--- src/rtl/cpu_pkg.sv ---
// ============================================================================
// Module   : cpu_pkg
// Brief    : Shared definitions for the memory port arbiter: bus width
//            defaults, fairness limit default and the arbiter state encoding.
// Revision : 1.0 - initial release
// ============================================================================
`default_nettype none

package cpu_pkg;

  // Default bus widths shared by the core and its memory arbiter
  localparam int CPU_DATA_W     = 32;
  localparam int CPU_ADDR_W     = 32;

  // Default number of back-to-back data grants tolerated while a fetch waits
  localparam int CPU_STARVE_MAX = 2;

  // Arbiter state encoding
  typedef enum logic [2:0] {
    ARB_IDLE   = 3'd0,
    ARB_BUSY_I = 3'd1,
    ARB_BUSY_D = 3'd2,
    ARB_RESP_I = 3'd3,
    ARB_RESP_D = 3'd4
  } arb_state_t;

endpackage : cpu_pkg

`default_nettype wire

--- src/rtl/mem_port_arbiter.sv ---
// ============================================================================
// Module   : mem_port_arbiter
// Brief    : Shares one synchronous single-port memory between the fetch
//            stage and the memory stage. Data requests have priority; each
//            access takes three cycles (grant, memory cycle, response).
//            Optional macro MEM_ARB_FAIRNESS_EN bounds fetch starvation to
//            STARVE_MAX consecutive data grants.
// Revision : 1.0 - initial release
// ============================================================================
`default_nettype none

module mem_port_arbiter
  import cpu_pkg::*;
#(
  parameter int DATA_W     = CPU_DATA_W,
  parameter int ADDR_W     = CPU_ADDR_W,
  parameter int STARVE_MAX = CPU_STARVE_MAX
) (
  input  logic              clock,
  input  logic              reset,
  // fetch port
  input  logic              if_req,
  input  logic [ADDR_W-1:0] if_addr,
  output logic [DATA_W-1:0] if_rdata,
  output logic              if_ready,
  // data port
  input  logic              dm_req,
  input  logic              dm_we,
  input  logic [ADDR_W-1:0] dm_addr,
  input  logic [DATA_W-1:0] dm_wdata,
  output logic [DATA_W-1:0] dm_rdata,
  output logic              dm_ready,
  // shared memory
  output logic              mem_en,
  output logic              mem_we,
  output logic [ADDR_W-1:0] mem_addr,
  output logic [DATA_W-1:0] mem_wdata,
  input  logic [DATA_W-1:0] mem_rdata,
  // pipeline stalls
  output logic              stall_f,
  output logic              stall_m
);

  arb_state_t        state, next_state;
  logic              grant_i, grant_d;
  logic              fetch_forced;
  logic              access_we;
  logic [DATA_W-1:0] if_rdata_q, dm_rdata_q;

`ifdef MEM_ARB_FAIRNESS_EN
  // Wide enough to hold STARVE_MAX, and at least one bit when it is zero
  localparam int CNT_W = $clog2(STARVE_MAX + 2);

  logic [CNT_W-1:0] starve_cnt;

  // Fetch wins the next IDLE grant once the data port has used up its quota
  assign fetch_forced = if_req && (starve_cnt == CNT_W'(STARVE_MAX));

  // Count data grants taken while a fetch is waiting; a fetch grant clears it
  always_ff @(posedge clock) begin
    if (reset) begin
      starve_cnt <= '0;
    end else if (grant_i) begin
      starve_cnt <= '0;
    end else if (grant_d && if_req) begin
      starve_cnt <= starve_cnt + 1'b1;
    end
  end
`else
  assign fetch_forced = 1'b0;
`endif

  // State register
  always_ff @(posedge clock) begin
    if (reset) begin
      state <= ARB_IDLE;
    end else begin
      state <= next_state;
    end
  end

  // Next-state and grant decode; reset overrides everything back to IDLE
  always_comb begin
    next_state = state;
    grant_i    = 1'b0;
    grant_d    = 1'b0;
    case (state)
      ARB_IDLE: begin
        if (dm_req && !fetch_forced) begin
          grant_d    = 1'b1;
          next_state = ARB_BUSY_D;
        end else if (if_req) begin
          grant_i    = 1'b1;
          next_state = ARB_BUSY_I;
        end
      end
      ARB_BUSY_I: next_state = ARB_RESP_I;
      ARB_BUSY_D: next_state = ARB_RESP_D;
      ARB_RESP_I: next_state = ARB_IDLE;
      ARB_RESP_D: next_state = ARB_IDLE;
      default:    next_state = ARB_IDLE;
    endcase
    if (reset) begin
      next_state = ARB_IDLE;
      grant_i    = 1'b0;
      grant_d    = 1'b0;
    end
  end

  // Registered memory command, ready pulses and held read data
  always_ff @(posedge clock) begin
    if (reset) begin
      mem_en     <= 1'b0;
      mem_we     <= 1'b0;
      mem_addr   <= '0;
      mem_wdata  <= '0;
      access_we  <= 1'b0;
      if_ready   <= 1'b0;
      dm_ready   <= 1'b0;
      if_rdata_q <= '0;
      dm_rdata_q <= '0;
    end else begin
      // enable is high only for the BUSY cycle that follows a grant
      mem_en   <= grant_i | grant_d;
      mem_we   <= grant_d & dm_we;
      if (grant_i || grant_d) begin
        mem_addr  <= grant_d ? dm_addr  : if_addr;
        mem_wdata <= grant_d ? dm_wdata : '0;
        access_we <= grant_d & dm_we;
      end
      // ready lands in the RESP cycle, two cycles after the grant
      if_ready <= (state == ARB_BUSY_I);
      dm_ready <= (state == ARB_BUSY_D);
      if (state == ARB_RESP_I) begin
        if_rdata_q <= mem_rdata;
      end
      if (state == ARB_RESP_D) begin
        dm_rdata_q <= access_we ? '0 : mem_rdata;
      end
    end
  end

  // Memory data is only valid during RESP, so pass it straight through
  // then and present the held copy afterwards
  assign if_rdata = (state == ARB_RESP_I) ? mem_rdata : if_rdata_q;
  assign dm_rdata = (state == ARB_RESP_D) ? (access_we ? '0 : mem_rdata)
                                          : dm_rdata_q;

  assign stall_f = if_req & ~if_ready;
  assign stall_m = dm_req & ~dm_ready;

endmodule : mem_port_arbiter

`default_nettype wire
--- config.mk ---
export PLATFORM = asap7
export DESIGN_NAME = mem_port_arbiter
export DESIGN_NICKNAME = d
export VERILOG_FILES = /design/src/rtl/cpu_pkg.sv /design/src/rtl/mem_port_arbiter.sv
export SDC_FILE = /design/constraint.sdc
export NUM_CORES = 1
export LEC_CHECK = 0
export ABC_AREA = 1
export BUFFER_PORTS_ARGS = -buffer_cell BUFx2_ASAP7_75t_R
export CORE_MARGIN = 1.5
export CORE_UTILIZATION = 35
export CORNER = BC
export DETAILED_ROUTE_END_ITERATION = 7
export GPL_TIMING_DRIVEN = 0
export HOLD_SLACK_MARGIN = 3.0
export PLACE_DENSITY = 0.68
export SETUP_SLACK_MARGIN = 2.0
export SLEW_MARGIN = 20
export SYNTH_ARGS = -nofsm -noshare
export SYNTH_HDL_FRONTEND = slang
export SYNTH_SLANG_ARGS = --single-unit
--- constraint.sdc ---
# times in ps, capacitances in fF
create_clock -name clock -period 160 [get_ports clock]
set_input_delay 16 -clock clock [delete_from_list [all_inputs] [get_ports clock]]
set_output_delay 16 -clock clock [all_outputs]
set_load 1 [all_outputs]
==> run summary, run 1 <==
number of diodes: 0
vias in the first global route: 9010
Sw Share: 29.6%
Slew HR: 82.8%
fill count: 1056
DIE HEIGHT: 19.8 um
CTS tree: done
DP Worst Slack: -34.2 ps
Yosys top cell area share: 40.2%
wire length on M2: 1.23 mm
Worst Clk Skew: 2.29 ps
# rows: 61
final period utilization: 150%
routed wl M4: 372 um
Layout area overhead: 85.4%
r2r setup slk: -59 ps
cell with the most instances after synthesis: INVx1
fin. max-slew vios: 0
Cells after Synth: 831
end of the worst register-to-register path: mem_addr[19]
Finished Cell Area: 183 um2
GPL Wtd Cong: 0.560
DR pass1 iterations: 4
final setup fails: 161
total gr overflow: 0
Syn Nets: 964
CTS buffer count: 17
effective utilization at floorplan: 35.8%
hold path start: mem_rdata[30]
DRC: 0
Syn Area/Cell: 0.119 um2
failing checks: negative setup slack
fin nets: 1801
post-synthesis register bit count: 136
Syn. warnings: 1
Clk Latency, worst-skew pair: 61 ps
clock root buffer: BUFx4
RSZ-0062 raised after global routing: true
Worst EP required: 144 ps
die width: 19.8 um
Worst setup SP type: flop
Pwr Total: 4300 uW
pwr dens: 23500 nW/um2
first-pass GRT wire length: 4.54 mm
Die ar.: 391 um2
Vias: 10.7k
vias per std cell: 5.94
status: finished with violations
hpwl dp: 1.97 mm
Cell variety after synth: 22
Most used DFF post-synth: DFFHQNx1
Setup TNS: -8061 ps
Sw Pwr: 1270 uW
final worst slack: -79.6 ps
H-tree depth: 4
min Tclk post-route: 240 ps
worst hold slack: 5.58 ps
final wirelength: 3.74 mm
crit-path max FO: 6
synth cell count leaders: INVx1, NAND2x1, DFFHQNx1
Fin. Hold Viols: 0
Routed Antenna Nets: 0
GRT Total Usage: 9.11%
Worst Path Class, Setup: reg -> out
Hold Path Stages: 6
Max Cap Viol: 0
Min-Delay Path Class: in -> reg
mapped cell area: 98.6 um2
Seq/Total Area, Yosys: 40.2%
Combinational Power Share: 29.5%
core area: 276 um2
clk slew on worst S/H paths: 15 ps
First DRT Iteration DRCs: 123
Leak: 0.130 uW
maximum vdd drop: 0.00861 V
Routed WL per cell: 2.07 um
Yosys top cell by area: DFFHQNx1
wire length on M3: 1.93 mm
hold path endpoint: if_rdata_q[30]
cells on worst reg2reg path: 12
r2r startpoint: state[1]
clk sink count: 136
Longest Clk Path Bufs: 2
worst-margin pin slew: 54.9 ps
Critical Path End Type: output port
Fmax: 4170 MHz
PortBufs: 265
Ports: 267
placement-stage cell area: 122 um2
sequential share of power: 33.4%
pin count of the biggest net entering global routing: 17
Worst Path Arrival: 224 ps
Clock Power Share: 37.1%
top cells by area, synth: DFFHQNx1, NAND2x1, OAI21x1, AOI21x1, INVx1
Internal Power: 3030 uW
Async SR Flop Fraction: 0%
layout cell share with drive strength beyond 1: 60.7%
[worst max path at each step]
stage,from,to
after floorplan,state[1],mem_addr[11]
after global placement,state[2],if_rdata[28]
after detailed placement,state[2],if_rdata[28]
after CTS,state[1],dm_rdata[28]
after global routing,state[1],if_rdata[2]
final,state[1],if_rdata[2]
[cells in the final DEF, fill, tap and decap left out, types with 2 or more instances in the layout]
cell	instances
AND3x1	2
AOI21x1	65
NAND2x1	71
BUFx4	2
AO21x2	7
OR2x2	2
OR4x1	32
AO21x1	58
INVx5	3
NOR2x1	65
BUFx12f	28
INVx3	2
BUFx4f	4
OAI21x1	66
BUFx10	16
INVx1	166
NOR2x2	6
BUFx2	675
INVx6	4
CKINVDCx6p67	2
BUFx3	122
NAND2x2	93
BUFx24	3
AND2x2	4
BUFx6f	41
DFFHQNx1	135
[kinds of logic after synthesis]
family	after synthesis	synth area share [%]
simple gates	277	25.5
buf+inv	221	13.0
compound gates	197	21.4
flops	136	40.2
[power by group through the flow]
stage          registers [uW]  logic [uW]  clock network (uW)
6_report                 1440        1270                1600
5_1_grt                  1440        1310                1640
4_1_cts                  1440        1040                1600
3_5_place_dp             1480         726                   0
3_3_place_gp             1480         725                   0
2_1_floorplan            1470         478                   0
[registers in the layout (all words and copies together) (netlist names)]
signal / count
dm_ready: 1
if_ready: 1
dm_rdata_q: 32
mem_we: 1
if_rdata_q: 32
mem_wdata: 32
access_we: 1
state: 3
mem_en: 1
mem_addr: 32
[per-layer routing]
layer	GRT usage [%]	share of wire, %	vias up
M2	19.2	33	5550
M4	3.51	10	178
M1	-	-	4220
M3	18.3	52	755
M6	0	0	0
M7	0	0	-
M5	3.52	5.5	0
[layout make-up]
| cell class | count | area, um2 | share of cell area, % |
|---|---|---|---|
| buffer | 51 | 8.28 | 4.53 |
| inverter | 169 | 7.48 | 4.09 |
| timing repair buffer | 819 | 65.4 | 35.8 |
| clock inverter | 10 | 1.55 | 0.845 |
| multi-input combinational | 474 | 51.9 | 28.4 |
| tap | 122 | 3.56 | 1.95 |
| sequential | 136 | 39.7 | 21.7 |
| clock buffer | 22 | 5.03 | 2.75 |
[timing repair]
action	in CTS	in global routing
gates resized for setup	180	107
setup endpoints to repair	189	179
gates cloned	13	7
pin swaps	42	73
hold endpoints to repair	136	43
setup buffers	35	51
hold buffers	260	197
[through the flow]
step	util (%)	instances
floorplan	-	831
global placement	44.4	1218
detailed placement	44.4	1218
CTS	58.1	1558
global route	66.3	1803
finish	66.3	1803
[critical path: stages (launching register included)]
cell      delay, ps
DFFHQNx2         49
BUFx6f           17
NOR2x2            9
AND2x4           21
BUFx6f           16
BUFx12f          15
NAND2x2           8
NAND2x1          10
BUFx3            13
Power figures use the tool's default switching activity.
==> inputs of run 2 (changes only) <==
- PLACE_DENSITY: 0.68 -> 0.73
==> run summary, run 2 (synthesized netlist as in run 1, its figures left out) <==
Worst Path Arrival: 224 ps (about the same)
DRC: 0 (unchanged)
Worst setup SP type: flop
cells on worst reg2reg path: 12 (unchanged)
fin. max-slew vios: 0 (unchanged)
# rows: 61 (unchanged)
Longest Clk Path Bufs: 2 (unchanged)
DP Worst Slack: -36.6 ps (-2.42 ps)
Routed Antenna Nets: 0 (unchanged)
vias in the first global route: 9034 (+0.27%)
DP Cell Count: 1218 (unchanged)
Clk Latency, worst-skew pair: 61 ps (about the same)
r2r setup slk: -59 ps (about the same)
total gr overflow: 0 (unchanged)
worst hold slack: 4.75 ps (-0.835 ps)
Leak: 0.120 uW (-7.9%)
clk slew on worst S/H paths: 12 ps (-3 ps)
final period utilization: 150% (about the same)
die width: 19.8 um (unchanged)
effective utilization at floorplan: 35.8% (unchanged)
number of diodes: 0 (unchanged)
crit-path max FO: 10 (+4)
GRT Total Usage: 9.34% (+0.23 points)
vias per std cell: 6.07 (+2.2%)
DR pass1 iterations: 4 (unchanged)
fin nets: 1751 (-2.8%)
final design utilization: 63.2% (-3.1 points)
Routed WL per cell: 2.12 um (+2.3%)
most common cell after layout, fill and taps aside: BUFx2
Die ar.: 391 um2 (unchanged)
Worst EP required: 144 ps (about the same)
Min-Delay Path Class: in -> reg
most frequent cells in the layout: BUFx2, INVx1, DFFHQNx1
worst-margin pin slew: 54.1 ps (-0.756 ps)
CTS buffer count: 17 (unchanged)
core area: 276 um2 (unchanged)
first-pass GRT wire length: 4.65 mm (+2.6%)
hpwl dp: 1.98 mm (+0.49%)
Worst Path Class, Setup: reg -> out
maximum vdd drop: 0.0108 V (+25%)
Max Cap Viol: 0 (unchanged)
clock root buffer: BUFx4
pwr dens: 23000 nW/um2 (-2.3%)
pin count of the biggest net entering global routing: 17 (unchanged)
clk sink count: 136 (unchanged)
Fmax: 4170 MHz (about the same)
GPL Wtd Cong: 0.569 (+1.6%)
final worst slack: -79.7 ps (-0.160 ps)
Slew HR: 83.1% (+0.24 points)
Hold Path Stages: 4 (-2)
final wirelength: 3.71 mm (-0.59%)
CTS tree: done
Final Instance Count excl. Fillers: 1752 (-2.8%)
Critical Path End Type: output port
layout cell share with drive strength beyond 1: 57.4% (-3.3 points)
Pwr Total: 4010 uW (-6.8%)
GR Layer Usage M2: 19.1% (-0.14 points)
fill count: 1104 (+4.5%)
end of the worst register-to-register path: mem_addr[19]
Worst Clk Skew: 3.19 ps (+0.898 ps)
Layout area overhead: 76.8%
PortBufs: 265 (unchanged)
Fin. Hold Viols: 0 (unchanged)
hold path start: reset
r2r startpoint: state[1]
DIE HEIGHT: 19.8 um (unchanged)
First DRT Iteration DRCs: 92 (-25%)
GR Util M4: 3.72% (+0.21 points)
busiest layer in global routing: M3
status: finished with violations
Ports: 267 (unchanged)
hold path endpoint: dm_rdata_q[1]
min Tclk post-route: 240 ps (+0.160 ps)
RSZ-0062 raised after global routing: true
GRT M3 Usage: 19.4% (+1.1 points)
failing checks: negative setup slack
Vias: 10.6k (-0.70%)
final setup fails: 147 (-8.7%)
H-tree depth: 4 (unchanged)
run 2: how the worst max path moves through the flow:
stage	from	endpoint	slack [ps]	depth (start not counted)
2_1_floorplan	state[1]	mem_addr[11]	-2	5
3_3_place_gp	state[2]	if_rdata[29]	-36	8
3_5_place_dp	state[2]	if_rdata[29]	-37	8
4_1_cts	state[0]	dm_rdata[25]	-82	8
5_1_grt	state[2]	if_rdata[22]	-90	8
6_report	state[0]	dm_rdata[21]	-80	7
run 2: critical path, cell delays in order (launching register included):
cell      delay, ps
DFFHQNx1         39
BUFx6f           16
NAND2x2          10
BUFx6f           16
BUFx4f           17
OR4x1            33
NAND2x1          14
BUFx3            14
run 2: metal layers:
metal | wire (um) | up-vias
M7 | 8 | -
M2 | 1190 | 5551
M5 | 248 | 4
M3 | 1910 | 741
M1 | - | 4119
M6 | 1 | 4
M4 | 351 | 209
run 2: area by class of cell:
type	count	area, um2	share of cell area (%)
multi-input combinational	474	50.3	28.9
timing repair buffer	769	60.3	34.6
clock buffer	23	4.58	2.63
inverter	169	7.46	4.28
tap	122	3.56	2.04
buffer	51	7.76	4.45
clock inverter	8	0.700	0.401
sequential	136	39.7	22.8
run 2: power by group:
group / internal [uW] / switching, uW
Sequential: 1410 / 27.7
Combinational: 616 / 563
Clock: 824 / 567
Total: 2850 / 1160
run 2: what timing repair did:
action	4_1_cts	5_1_grt
cloned	12	1
pin swaps	39	36
setup buffers	31	28
gates resized for setup	184	28
endpoints found under the setup margin	189	192
endpoints found under the hold margin	136	39
hold buffers	259	183
run 2: per-stage QoR:
stage	setup TNS, ps	area (um2)
floorplan	-110	99.5
global placement	-3295	122
detailed placement	-3257	122
CTS	-6687	158
global route	-9441	174
finish	-8230	174
==> inputs of run 3 (changes only) <==
- CORE_ASPECT_RATIO: not set -> 1.5
- CORE_MARGIN: 1.5 -> 1
==> run summary, run 3 (synthesized netlist as in run 1, its figures left out) <==
final period utilization: 150% (+0.40 points)
critical-path cell list: BUFx6f, INVx3, NOR2x2, AND2x6, BUFx12f, NAND2x1, NAND2x1, BUFx2
Worst Clk Skew: 3.77 ps (+0.586 ps)
clk sink count: 136 (unchanged)
DR pass1 iterations: 4 (unchanged)
CTS tree: done
core area: 277 um2 (+0.34%)
most frequent cells in the layout: BUFx2, INVx1, DFFHQNx1
fin nets: 1759 (+0.46%)
layout cell share with drive strength beyond 1: 58.4% (+0.97 points)
DRC: 0 (unchanged)
worst stage delay on the critical path: 37 ps (-2 ps)
pwr dens: 23600 nW/um2 (+2.6%)
hold path start: if_addr[9]
CP delay by family, top: simple AND/OR/NAND/NOR gates
Layout area overhead: 78.8%
clk slew on worst S/H paths: 11 ps (about the same)
number of diodes: 0 (unchanged)
worst path bufs/invs: 4 (unchanged)
routed wl M4: 298 um (-15%)
total gr overflow: 0 (unchanged)
Worst Path Arrival: 224 ps (about the same)
First DRT Iteration DRCs: 100 (+8.7%)
final worst slack: -80.4 ps (-0.646 ps)
H-tree depth: 4 (unchanged)
vias in the first global route: 9238 (+2.3%)
hold path endpoint: mem_addr[9]
wire length on M3: 2.07 mm (+8.5%)
Worst setup SP type: flop
most common cell after layout, fill and taps aside: BUFx2
wire length on M2: 1.03 mm (-14%)
Critical Path End Type: output port
final wirelength: 3.64 mm (-2.0%)
Ports: 267 (unchanged)
Die ar.: 354 um2 (-9.5%)
RSZ-0062 raised after global routing: true
worst hold slack: 7.62 ps (+2.87 ps)
PortBufs: 265 (unchanged)
CTS buffer count: 17 (unchanged)
Vias: 10.5k (-1.4%)
min Tclk post-route: 240 ps (+0.646 ps)
crit-path max FO: 10 (unchanged)
Hold Path Stages: 6 (+2)
fin. max-slew vios: 0 (unchanged)
end of the worst register-to-register path: mem_wdata[27]
status: finished with violations
# rows: 75 (+23%)
GRT Total Usage: 10.1% (+0.80 points)
Slew HR: 83.6% (+0.47 points)
most used cell, CP: NAND2x1
Pwr Total: 4160 uW (+3.8%)
Fmax: 4160 MHz (-0.27%)
Sequential Area: 39.7 um2 (unchanged)
GPL Wtd Cong: 0.564 (-0.86%)
Longest Clk Path Bufs: 2 (unchanged)
Routed WL per cell: 2.03 um (-4.0%)
fill count: 1115 (+1.0%)
clock root buffer: BUFx4
die width: 15.7 um (-21%)
Min-Delay Path Class: in -> reg
slowest CP cell: DFFHQNx1
final setup fails: 150 (+2.0%)
Max Cap Viol: 0 (unchanged)
failing checks: negative setup slack
worst-margin pin slew: 52.6 ps (-1.51 ps)
vias per std cell: 5.86 (-3.4%)
Worst Path Class, Setup: reg -> out
Leak: 0.120 uW (-0.14%)
r2r setup slk: -52 ps (+7 ps)
DIE HEIGHT: 22.6 um (+14%)
area of the multi-input gates: 50.9 um2 (+1.1%)
cells on worst reg2reg path: 11 (-1)
r2r startpoint: state[0]
maximum vdd drop: 0.0105 V (-1.9%)
final design utilization: 63.7% (+0.52 points)
Routed Antenna Nets: 0 (unchanged)
hpwl dp: 1.93 mm (-2.8%)
Fin. Hold Viols: 0 (unchanged)
pin count of the biggest net entering global routing: 17 (unchanged)
effective utilization at floorplan: 35.6% (-0.12 points)
Clk Latency, worst-skew pair: 63 ps (+2 ps)
first-pass GRT wire length: 4.53 mm (-2.7%)
DP Worst Slack: -35.9 ps (+0.749 ps)
Worst EP required: 144 ps (about the same)
run 3: cell types whose count changed in the layout (fill, tap and decap cells not counted), sizes merged:
| cell | previous run | this run |
|---|---|---|
| INV | 177 | 171 |
| BUF | 843 | 858 |
run 3: through the flow:
stage	instance area (um2)	TNS (ps)	instances
3_5_place_dp	123	-3166	1246
6_report	176	-7812	1789
5_1_grt	176	-9147	1789
3_3_place_gp	123	-3192	1246
4_1_cts	156	-7861	1576
2_1_floorplan	99.5	-110	831
run 3: worst max path at each step:
stage / startpoint / slack [ps] / cells past startpoint / to
after global placement: state[2] / -35 / 8 / if_rdata[10]
after floorplan: state[1] / -2 / 5 / mem_addr[11]
after global routing: state[2] / -91 / 8 / if_rdata[24]
final: state[2] / -80 / 8 / if_rdata[28]
after detailed placement: state[2] / -36 / 8 / if_rdata[10]
after CTS: state[2] / -84 / 8 / dm_rdata[11]
run 3: timing repair:
| item | in CTS | in global routing |
|---|---|---|
| endpoints found under the hold margin | 136 | 36 |
| hold buffers | 263 | 192 |
| cloned | 10 | 5 |
| setup buffers | 25 | 23 |
| pin swaps | 18 | 32 |
| resized for setup | 103 | 88 |
| setup endpoints to repair | 189 | 189 |
run 3: power breakdown:
part / internal (uW) / leakage [uW] / switching, uW
clock network: 986 / 0.00547 / 529
logic: 622 / 0.0921 / 584
registers: 1410 / 0.0223 / 27.8
run 3: tightest hold or removal path, cell delays in order:
cell and delay [ps]:
BUFx2 11, BUFx2 12, BUFx2 12, BUFx2 13, OAI21x1 10, OAI21x1 7
run 3: layout make-up:
class / instances / area share [%]
flip-flops and latches: 136 / 22.5
clock inverters: 2 / 0.0992
clock buffers: 30 / 3.22
multi-input cells: 474 / 28.9
repair buffers: 776 / 34.0
well taps: 150 / 2.48
inverters: 169 / 4.22
plain buffers: 52 / 4.58
run 3: per-layer routing:
| layer | share of wire [%] | global-route usage, % | vias up |
|---|---|---|---|
| M6 | 0 | 0 | 0 |
| M1 | - | - | 4137 |
| M2 | 28 | 17.9 | 5453 |
| M5 | 6.6 | 4.73 | 0 |
| M4 | 8.2 | 3.56 | 210 |
| M7 | 0 | 0 | - |
| M3 | 57 | 22.8 | 683 |
